### src/rtl/sram_stage_sequencer.sv
`default_nettype none
// ============================================================================
// Module   : sram_stage_sequencer
// Purpose  : Runs the selected processing stages in ascending index order and
//            hands each one exclusive SRAM ownership until it writes its end
//            address. A default reader owns the bus whenever no stage runs.
//            Supports per-run stage masking, write-inactivity timeout, abort
//            and a one-cycle done pulse.
// Revision : 1.0 - initial release
// ============================================================================
module sram_stage_sequencer #(
  parameter int N_CLIENTS      = 3,
  parameter int ADDR_W         = 18,
  parameter int DATA_W         = 16,
  parameter int TIMEOUT_W      = 26,
  parameter int TIMEOUT_CYCLES = 49999999
) (
  input  logic                          Clock,
  input  logic                          Reset,
  input  logic                          Start,
  input  logic                          Abort,
  input  logic [N_CLIENTS-1:0]          Stage_mask,
  input  logic [N_CLIENTS*ADDR_W-1:0]   Stage_end_address,
  input  logic [N_CLIENTS*ADDR_W-1:0]   Client_address,
  input  logic [N_CLIENTS*DATA_W-1:0]   Client_write_data,
  input  logic [N_CLIENTS-1:0]          Client_we_n,
  input  logic [ADDR_W-1:0]             Default_address,
  output logic [N_CLIENTS-1:0]          Client_enable,
  output logic                          Default_enable,
  output logic [ADDR_W-1:0]             SRAM_address,
  output logic [DATA_W-1:0]             SRAM_write_data,
  output logic                          SRAM_we_n,
  output logic [3:0]                    Active_stage,
  output logic                          Busy,
  output logic                          Done,
  output logic                          Timeout_error
);

  typedef enum logic [1:0] {
    S_IDLE   = 2'd0,
    S_ENABLE = 2'd1,
    S_WAIT   = 2'd2,
    S_DONE   = 2'd3
  } state_t;

  // Timer value at which a silent stage is declared stuck.
  localparam logic [TIMEOUT_W-1:0] c_timeout_last = TIMEOUT_W'(TIMEOUT_CYCLES - 1);

  state_t                 state_q, state_d;
  logic [N_CLIENTS-1:0]   mask_q, mask_d;
  logic [3:0]             active_q, active_d;
  logic [N_CLIENTS-1:0]   client_en_q, client_en_d;
  logic                   default_en_q, default_en_d;
  logic                   busy_q, busy_d;
  logic                   done_q, done_d;
  logic                   timeout_q, timeout_d;
  logic [TIMEOUT_W-1:0]   timer_q, timer_d;

  logic [ADDR_W-1:0]      w_sel_addr;
  logic [ADDR_W-1:0]      w_sel_end;
  logic [DATA_W-1:0]      w_sel_data;
  logic                   w_sel_we_n;
  logic [N_CLIENTS-1:0]   w_active_onehot;
  logic [3:0]             w_first_stage;
  logic [3:0]             w_next_stage;
  logic                   w_next_valid;
  logic                   w_complete;
  logic                   w_owns_bus;

  // Select the owning stage's buses and find the first / next masked stage.
  always_comb begin
    w_sel_addr      = '0;
    w_sel_end       = '0;
    w_sel_data      = '0;
    w_sel_we_n      = 1'b1;
    w_active_onehot = '0;
    w_first_stage   = '0;
    w_next_stage    = '0;
    w_next_valid    = 1'b0;
    for (int i = 0; i < N_CLIENTS; i++) begin
      if (active_q == 4'(i)) begin
        w_sel_addr         = Client_address[i*ADDR_W +: ADDR_W];
        w_sel_end          = Stage_end_address[i*ADDR_W +: ADDR_W];
        w_sel_data         = Client_write_data[i*DATA_W +: DATA_W];
        w_sel_we_n         = Client_we_n[i];
        w_active_onehot[i] = 1'b1;
      end
    end
    // Descending scan so the lowest qualifying index wins.
    for (int i = N_CLIENTS - 1; i >= 0; i--) begin
      if (Stage_mask[i]) begin
        w_first_stage = 4'(i);
      end
      if (mask_q[i] && (4'(i) > active_q)) begin
        w_next_stage = 4'(i);
        w_next_valid = 1'b1;
      end
    end
  end

  assign w_complete = !w_sel_we_n && (w_sel_addr == w_sel_end);
  assign w_owns_bus = (state_q == S_ENABLE) || (state_q == S_WAIT);

  // Next-state and registered-output computation for the sequencer FSM.
  always_comb begin
    state_d      = state_q;
    mask_d       = mask_q;
    active_d     = active_q;
    client_en_d  = client_en_q;
    default_en_d = default_en_q;
    busy_d       = busy_q;
    done_d       = 1'b0;
    timeout_d    = timeout_q;
    timer_d      = timer_q;

    if ((state_q != S_IDLE) && Abort) begin
      state_d      = S_IDLE;
      client_en_d  = '0;
      busy_d       = 1'b0;
      default_en_d = 1'b1;
    end else begin
      case (state_q)
        S_IDLE: begin
          if (Start) begin
            mask_d    = Stage_mask;
            timeout_d = 1'b0;
            if (Stage_mask != '0) begin
              state_d      = S_ENABLE;
              active_d     = w_first_stage;
              busy_d       = 1'b1;
              default_en_d = 1'b0;
            end else begin
              state_d      = S_DONE;
              done_d       = 1'b1;
              busy_d       = 1'b0;
              default_en_d = 1'b1;
            end
          end
        end
        S_ENABLE: begin
          client_en_d = client_en_q | w_active_onehot;
          timer_d     = '0;
          state_d     = S_WAIT;
        end
        S_WAIT: begin
          // Any write by the owner counts as activity.
          if (!w_sel_we_n) begin
            timer_d = '0;
          end else begin
            timer_d = timer_q + TIMEOUT_W'(1);
          end
          if (w_complete) begin
            client_en_d = client_en_q & ~w_active_onehot;
            if (w_next_valid) begin
              state_d  = S_ENABLE;
              active_d = w_next_stage;
            end else begin
              state_d      = S_DONE;
              done_d       = 1'b1;
              busy_d       = 1'b0;
              default_en_d = 1'b1;
            end
          end else if (timer_q == c_timeout_last) begin
            client_en_d  = '0;
            timeout_d    = 1'b1;
            busy_d       = 1'b0;
            default_en_d = 1'b1;
            timer_d      = '0;
            state_d      = S_IDLE;
          end
        end
        S_DONE: begin
          state_d = S_IDLE;
        end
        default: begin
          state_d = S_IDLE;
        end
      endcase
    end
  end

  // State and output registers with synchronous reset.
  always_ff @(posedge Clock) begin
    if (Reset) begin
      state_q      <= S_IDLE;
      mask_q       <= '0;
      active_q     <= '0;
      client_en_q  <= '0;
      default_en_q <= 1'b1;
      busy_q       <= 1'b0;
      done_q       <= 1'b0;
      timeout_q    <= 1'b0;
      timer_q      <= '0;
    end else begin
      state_q      <= state_d;
      mask_q       <= mask_d;
      active_q     <= active_d;
      client_en_q  <= client_en_d;
      default_en_q <= default_en_d;
      busy_q       <= busy_d;
      done_q       <= done_d;
      timeout_q    <= timeout_d;
      timer_q      <= timer_d;
    end
  end

  // Bus mux: the owning stage drives SRAM, otherwise the default reader.
  always_comb begin
    if (w_owns_bus) begin
      SRAM_address    = w_sel_addr;
      SRAM_write_data = w_sel_data;
      SRAM_we_n       = w_sel_we_n;
    end else begin
      SRAM_address    = Default_address;
      SRAM_write_data = '0;
      SRAM_we_n       = 1'b1;
    end
  end

  assign Client_enable  = client_en_q;
  assign Default_enable = default_en_q;
  assign Active_stage   = active_q;
  assign Busy           = busy_q;
  assign Done           = done_q;
  assign Timeout_error  = timeout_q;

endmodule
`default_nettype wire

### config.mk
export PLATFORM = asap7
export DESIGN_NAME = sram_stage_sequencer
export DESIGN_NICKNAME = d
export VERILOG_FILES = /design/src/rtl/sram_stage_sequencer.sv
export SDC_FILE = /design/constraint.sdc
export NUM_CORES = 1
export LEC_CHECK = 0
export BUFFER_PORTS_ARGS = -buffer_cell BUFx2_ASAP7_75t_R
export CAP_MARGIN = 30
export CORE_ASPECT_RATIO = 0.75
export CORE_MARGIN = 2
export CORE_UTILIZATION = 44
export CORNER = BC
export DETAILED_ROUTE_END_ITERATION = 16
export HOLD_SLACK_MARGIN = 8.0
export PLACE_DENSITY = 0.8
export SKIP_CTS_REPAIR_TIMING = 1
export SLEW_MARGIN = 10
export SYNTH_ARGS = -nofsm -noshare
export SYNTH_HDL_FRONTEND = slang
export SYNTH_SLANG_ARGS = --single-unit
### constraint.sdc
# times in ps, capacitances in fF
create_clock -name Clock -period 320 [get_ports Clock]
set_input_delay 96 -clock Clock [delete_from_list [all_inputs] [get_ports Clock]]
set_output_delay 96 -clock Clock [all_outputs]
set_load 1 [all_outputs]
# Word level (Yosys, flattened, before mapping)
# Index checks and enable logic that the tools add are counted.
classes:
  n_addsub: 1
  order_cmp: 2
  n_eq_ne: 15
  mux: 62
  bitwise: 4
  reduce_logical: 20
op_table:
  columns: ["cell", "n"]
  rows:
  - ["$mux 18", 7]
  - ["$mux 26", 3]
  - ["$mux 16", 4]
  - ["$pmux 26 s2", 1]
  - ["$mux 4", 7]
  - ["$add 26x1->26 const B", 1]
  - ["$eq 26x26->1 const B", 1]
  - ["$mux 1", 24]
  - ["$eq 18x18->1", 1]
  - ["$mux 2", 7]
  - ["$ne 2x2->1 const B", 5]
  - ["$pmux 1 s2", 4]
  - ["$pmux 2 s4", 1]
  - ["$pmux 4 s2", 1]
  - ["$mux 3", 2]
  - ["$pmux 3 s2", 1]
  - ["$reduce_and 2->1", 3]
  - ["$reduce_and 6->1", 1]
  - ["$reduce_bool 2->1", 3]
  - ["$reduce_and 5->1", 1]
  - ["$eq 2x2->1 const B", 2]
  - ["$eq 4x1->1 const B", 1]
  - ["$eq 4x2->1 const B", 1]
  - ["$gt 1x4->1 const A", 1]
  - ["18 further kinds", 21]
word_totals:
  ff_bits: 42
  input_bits: 184
  word_cells: 113

# Depth between registers and ports, before layout
# Gate-level depths: netlist of run 1.
depth:
  word_depth: 8
  ltp_mapped: 12

# Least setup slack after synthesis of run 1
# No wires, ideal clock.
synth_path:
  path_type: "in2reg"
  startpoint: "input Abort"
  endpoint: "register timer_q[25]"
  setup_ps: 15.0
  arrival_ps: 321.6
  slack_ps: -16.6
  stages: 10
  path_buffers: 2
  cell_sequence: "OR3x1 > BUFx3 > OR4x1 > OR2x2 > BUFx6f > OR4x2 > OR4x1 > OR3x1 > XNOR2x1 > AND2x2"
synth_between:
  elab_chain_cells: 3
synth_rtl:
  columns: ["item", "line_no", "rtl"]
  rows:
  - ["start: declaration", "21", "input logic Abort,"]
  - ["$logic_and 1x1->1", "116", "if ((state_q != S_IDLE) && Abort) begin"]
  - ["$not 1->1 (no source line)", null, null]
  - ["$reduce_and 2->1 (no source line)", null, null]
  - ["end signal: assignment", "203", "timer_q <= timer_d;"]
  - ["end: declaration", "57", "logic [TIMEOUT_W-1:0] timer_q, timer_d;"]
# Every way passes these cells.
# A chain may end at the register's enable or synchronous reset.

# Worst setup path after layout of run 1
layout_path:
  startpoint: "register active_q[0], in the netlist Active_stage[0]"
  endpoint: "output SRAM_address[4]"
layout_between:
  elab_chain_cells: 5
  elab_cells_between_ends: 7
  classes_between: "eq/ne (2); mux (4); reduce/logical (1)"
layout_rtl:
  columns: ["item", "line_no", "rtl"]
  rows:
  - ["start: declaration", "51", "logic [3:0] active_q, active_d;"]
  - ["start signal: assignment", "197", "active_q <= active_d;"]
  - ["$logic_not 4->1", "81", "if (active_q == 4'(i)) begin"]
  - ["$mux 18 (2 in series)", "81", null]
  - ["$mux 18 (*)", "81", null]
  - ["$mux 18 (*)", "209", "if (w_owns_bus) begin"]
  - ["end: declaration", "30", "output logic [ADDR_W-1:0] SRAM_address,"]
# Every way passes the cells marked *; elsewhere a longest branch is shown, timed or not.

==> results of run 1 <==
## final timing paths
check,start,end,depth (start not counted)
setup / recovery,Active_stage[0]$_SDFFE_PP0P_,SRAM_address[4],8
hold / removal,timer_q[17]$_SDFFE_PP0P_,timer_q[17]$_SDFFE_PP0P_,2
setup reg to reg,Active_stage[0]$_SDFFE_PP0P_,Client_enable[0]$_SDFFE_PP0P_,12
hold reg to reg,timer_q[17]$_SDFFE_PP0P_,timer_q[17]$_SDFFE_PP0P_,2
## cells by family after synthesis
family | count (synthesis)
and+or+nand+nor | 220
AOI/OAI and AO/OA | 169
buffers and inverters | 61
DFF | 39
xor gates and xnor gates | 24
other | 1
## through the flow
stage / util (%) / setup WS, ps / setup TNS [ps] / hold slack (ps)
detailed placement: 59.7 / -3.06 / -8.68 / 47.1
global route: 62.2 / -3.91 / -46.9 / 49.5
floorplan: - / -12.5 / -21.3 / 45.3
global placement: 59.7 / -0.320 / -0.320 / 46.7
CTS: 60.2 / -18.8 / -254 / 47.8
finish: 62.2 / 4.20 / 0 / 47.9
## layout by cell type, fill, tap and decap left out, drive strengths merged, types with 8 or more instances in the layout
cell / Yosys / final
XOR2: 18 / 18
INV: 25 / 26
AO22: 47 / 47
OR2: 22 / 22
AND2: 90 / 90
AOI22: 9 / 9
OA21: 25 / 25
NAND2: 29 / 29
OAI21: 11 / 11
BUF: 36 / 275
OR4: 15 / 15
DFFHQN: 39 / 39
OR3: 21 / 21
OR5: 8 / 8
AO21: 58 / 58
AND3: 17 / 17
NOR2: 12 / 12
## final cells by class
| cell class | count | area, sq um | area share, % |
|---|---|---|---|
| flip-flops and latches | 39 | 11.4 | 14.2 |
| clock buffers | 6 | 0.583 | 0.729 |
| tie cells | 2 | 0.0875 | 0.109 |
| repair buffers | 269 | 21.5 | 26.9 |
| multi-input cells | 413 | 43.1 | 53.9 |
| inverters | 25 | 1.12 | 1.40 |
| clock inverters | 1 | 0.0729 | 0.0911 |
| well taps | 72 | 2.10 | 2.62 |
## routing by layer
metal	share of wire (%)	GRT usage, %	vias up
M1	-	-	2306
M2	33	17.0	2969
M3	40	15.7	501
M4	19	7.84	137
M5	8.1	4.16	6
M6	0	0	0
M7	0	0	-
## worst max-delay path, cell delays in order, from the launching register on
cell and delay [ps]:
DFFHQNx2 55, BUFx6f 19, BUFx6f 14, AND2x2 19
AO21x1 16, AOI22x1 14, NAND2x1 9, OA21x2 13
BUFx2 14
## power by group through the flow
stage          registers, mW  logic, mW  clock network [mW]
6_report               0.208      0.752               0.103
5_1_grt                0.209      0.785               0.110
4_1_cts                0.207      0.698               0.103
3_5_place_dp           0.214      0.696                   0
3_3_place_gp           0.214      0.689                   0
2_1_floorplan          0.213      0.527                   0
## flip-flops by register name (all words and copies together), names as in the netlist
signal and count:
mask_q 2, Default_enable 1, Active_stage 2, Client_enable 3, state_q 2, Busy 1
Timeout_error 1, timer_q 26, Done 1
==> flow_summary.json, run 1 <==
{
  "grt_max_degree": 58,
  "fillCellCount": 700,
  "cts_tree": "done",
  "place_hpwl_mm": 1.60,
  "synth_compound_gate_area_share_pct": 32.9,
  "viasPerCell": 7.16,
  "die_h_um": 14.0,
  "postLayoutCellArea_sq_um": 80.0,
  "synth_comb_area_leader": "simple AND/OR/NAND/NOR gates",
  "cts_root_buffer": "BUFx4",
  "ys_warn_count": 1,
  "cts_made_buffers": 5,
  "die_width_um": 17.3,
  "yosys-top-cells-count": "AND2x2, AO21x1, AO22x1",
  "numClockSinks": 39,
  "first_pass_iters": 4,
  "routed-wl-m4_um": 369,
  "n_antenna_cell": 0,
  "pwr-share-clk_pct": 9.7,
  "total_power_mw": 1.06,
  "initial_utilization_pct": 45.3,
  "ys_ff_latch": 39,
  "core_sq_um": 129,
  "max_freq_mhz": 3170,
  "r2r_slack_ps": 14,
  "nNetsFinal": 939,
  "synth_cell_types": 35,
  "finalClockSkew_ps": 2.84,
  "hp-class": "reg2reg",
  "grt_overflow": 0,
  "yosysSeqAreaShare_pct": 19.5,
  "wl_m3_um": 778,
  "p_per_area_nw_per_um2": 13300,
  "dpl.cell_count": 804,
  "power.share.sequential_pct": 19.6,
  "drt_drc_violations_left": 0,
  "placed_cell_area_sq_um": 76.8,
  "crit_fanout": 14,
  "fin_crit_ps": 316,
  "synth-async-reset-ratio_pct": 0,
  "tightest_slew_ps": 83.0,
  "synthCells": 514,
  "clk_latency_ps": 42,
  "period_share_pct": 98.7,
  "clk_pin_slew_worst_paths_ps": 17,
  "required_ps": 224,
  "cts_max_level": 2,
  "num_vias": 5919,
  "drive_above_1_share_pct": 59.6,
  "num_rows": 36,
  "synth_top_cell_by_area": "DFFHQNx1",
  "p_int_mw": 0.666,
  "cap_violations": 0,
  "cp-start-kind": "register",
  "fin_cells": 827,
  "criticalPathCategory": "reg2out",
  "peakVddDrop_mv": 3.97,
  "yosysMostFrequentCell": "AND2x2",
  "die-area_sq_um": 241,
  "io_buffers": 227,
  "slew_headroom_pct": 74.1,
  "wl_mm": 1.95,
  "grt_pass1_wl_mm": 2.85,
  "cp-end-kind": "primary output",
  "clockBufferDepth": 2,
  "ios": 230,
  "power_switching_mw": 0.397,
  "status": "finished, final reports clean",
  "drt-initial-drc-count": 124,
  "first_global_vias": 5566,
  "synth.avg_cell_area_sq_um": 0.113,
  "synth_top_area_share_pct": 19.5,
  "netSwitchingFraction_pct": 37.4,
  "finalMaxSlewViolations": 0,
  "areaGrowthSynthToFinish_pct": 37.4,
  "setup_viol": 0,
  "yosys_most_used_dff": "DFFHQNx1",
  "power.leakage_nw": 52.8,
  "synth_xor_area_share_pct": 6.69,
  "ant_nets": 0,
  "syn_area_sq_um": 58.2,
  "synth-simple-area-share_pct": 34.1,
  "rsz0062_at_grt": "yes",
  "wl_per_cell_um": 2.36,
  "pwr-share-comb_pct": 70.7,
  "synth.area.top_cells": "DFFHQNx1, AND2x2, AO22x1, AO21x1, XOR2x2",
  "synth_adder_area_share_pct": 0,
  "grt_usage_pct": 9.00,
  "routedLengthm2_um": 643,
  "worstPathArrival_ps": 220,
  "finalHoldViolations": 0,
  "place.gp.congestion": 0.607
}
No activity file was read; power rests on OpenSTA's default activity.
==> run 2: changes to the inputs <==
--- a/constraint.sdc
+++ b/constraint.sdc
@@ -3,3 +3,3 @@
 set_input_delay 96 -clock Clock [delete_from_list [all_inputs] [get_ports Clock]]
 set_output_delay 96 -clock Clock [all_outputs]
-set_load 1 [all_outputs]
+set_load 10 [all_outputs]
==> run 2 against run 1 <==
The run now ends with setup timing unresolved. Combinational power increased by 28%. Sequential share of layout area decreased by 0.22 points. Largest power group unchanged. First-iteration DRC count decreased by 14%. Routed wire length increased by 5.8%. Via count increased by 1.6%. Global-route usage increased by 0.15 points. Core utilization increased by 1.1 points. Cell area increased by 1.7%. Setup slack got worse by 11 ps.
==> flow_summary.json, run 2 (synthesis results as in run 1) <==
{
  "pwr-share-comb_pct": 72.1,
  "initial_utilization_pct": 45.3,
  "largest_reg_flops": 26,
  "postLayoutCellArea_sq_um": 81.4,
  "clockBufferDepth": 2,
  "cap_violations": 0,
  "finalHoldViolations": 0,
  "peakVddDrop_mv": 4.16,
  "p_per_area_nw_per_um2": 16400,
  "cp_top_family": "buffers and inverters",
  "drive_above_1_share_pct": 60.0,
  "viasPerCell": 7.29,
  "ios": 230,
  "cp-start-kind": "register",
  "critPathMaxStageDelay_ps": 46,
  "cts_made_buffers": 5,
  "path_cells": "BUFx6f, INVx5, BUFx12f, AO21x1, AOI22x1, NAND2x1, OA21x2, BUFx4f",
  "grt_usage_pct": 9.15,
  "period_share_pct": 102,
  "cts_max_level": 2,
  "setup_slack_ps": -6.99,
  "grt_max_degree": 58,
  "fin_crit_ps": 327,
  "finalMaxSlewViolations": 0,
  "fillCellCount": 674,
  "worstPathArrival_ps": 231,
  "power_switching_mw": 0.584,
  "hp-class": "reg2reg",
  "violations": "setup timing",
  "nNetsFinal": 936,
  "crit_fanout": 28,
  "first_global_vias": 5559,
  "drt-initial-drc-count": 107,
  "whs_ps": 47.6,
  "grt_overflow": 0,
  "areaGrowthSynthToFinish_pct": 39.8,
  "p_int_mw": 0.751,
  "power.leakage_nw": 54.7,
  "n_antenna_cell": 0,
  "mostFrequentLayoutCells": "BUFx2, AND2x2, AO21x1",
  "tightest_slew_ps": 89.8,
  "dp_slack_ps": -2.60,
  "ant_nets": 0,
  "regMostFlops": "timer_q",
  "top_layer_used": "M5",
  "routedLengthm2_um": 712,
  "max_freq_mhz": 3060,
  "wl_per_cell_um": 2.50,
  "clk_latency_ps": 42,
  "pwr-share-clk_pct": 12.2,
  "status": "finished with violations",
  "place.gp.congestion": 0.610,
  "first_pass_iters": 4,
  "drt_drc_violations_left": 0,
  "num_vias": 6011,
  "clk_pin_slew_worst_paths_ps": 18,
  "grt_pass1_wl_mm": 2.87,
  "io_buffers": 227,
  "core_sq_um": 129,
  "power.share.sequential_pct": 15.7,
  "die-area_sq_um": 241,
  "routed-wl-m4_um": 370,
  "slew_headroom_pct": 71.9,
  "final_common_cell": "BUFx2",
  "rsz0062_at_grt": "yes",
  "placed_cell_area_sq_um": 76.3,
  "wl_m3_um": 831,
  "place_hpwl_mm": 1.62,
  "numClockSinks": 39,
  "cts_root_buffer": "BUFx4",
  "die_h_um": 14.0,
  "criticalPathCategory": "reg2out",
  "setup_viol": 13,
  "cts_tree": "done",
  "netSwitchingFraction_pct": 43.7,
  "wl_mm": 2.07,
  "num_rows": 36,
  "slowest_stage": "DFFHQNx2",
  "finalSetupTns_ps": -41.1,
  "finalClockSkew_ps": 2.84,
  "crit_buf_inv": 4,
  "die_width_um": 17.3,
  "cp-end-kind": "primary output",
  "required_ps": 224
}
## run 2: metrics by stage
| step | power [mW] | std cells | utilization (%) |
|---|---|---|---|
| 6_report | 1.33 | 825 | 63.3 |
| 2_1_floorplan | 0.909 | 515 | - |
| 4_1_cts | 1.24 | 808 | 60.3 |
| 3_5_place_dp | 1.08 | 800 | 59.3 |
| 5_1_grt | 1.37 | 825 | 63.3 |
| 3_3_place_gp | 1.07 | 800 | 59.3 |
## run 2: layout make-up
class / instances / area (sq um) / area share (%)
multi-input combinational: 416 / 43.7 / 53.7
timing repair buffer: 263 / 21.7 / 26.7
sequential: 39 / 11.4 / 14.0
tap: 72 / 2.10 / 2.58
clock buffer: 8 / 1.21 / 1.49
inverter: 25 / 1.17 / 1.43
tie: 2 / 0.0875 / 0.107
## run 2: routing by layer
metal,global-route usage [%],up-vias
M1,-,2302
M2,17.9,3021
M3,16.1,549
M4,7.27,139
M5,4.01,0
M6,0,0
M7,0,-
## run 2: path summary, 6_finish.rpt
kind	end	start	slack, ps	depth (start not counted)
setup reg to reg	Client_enable[0]$_SDFFE_PP0P_	Active_stage[0]$_SDFFE_PP0P_	5	12
hold / removal	timer_q[17]$_SDFFE_PP0P_	timer_q[17]$_SDFFE_PP0P_	48	2
setup / recovery	SRAM_address[4]	Active_stage[0]$_SDFFE_PP0P_	-7	8
hold reg to reg	timer_q[17]$_SDFFE_PP0P_	timer_q[17]$_SDFFE_PP0P_	48	2
## run 2: tightest hold or removal path: stages, from the launching register on
cell and delay, ps:
DFFHQNx1 41, NAND2x1 7, AND3x1 12
## run 2: power by group through the flow
stage / logic (mW) / clock network, mW / registers, mW
finish: 0.962 / 0.163 / 0.209
global route: 0.992 / 0.169 / 0.210
CTS: 0.865 / 0.163 / 0.209
detailed placement: 0.863 / 0 / 0.215
global placement: 0.856 / 0 / 0.215
floorplan: 0.696 / 0 / 0.213
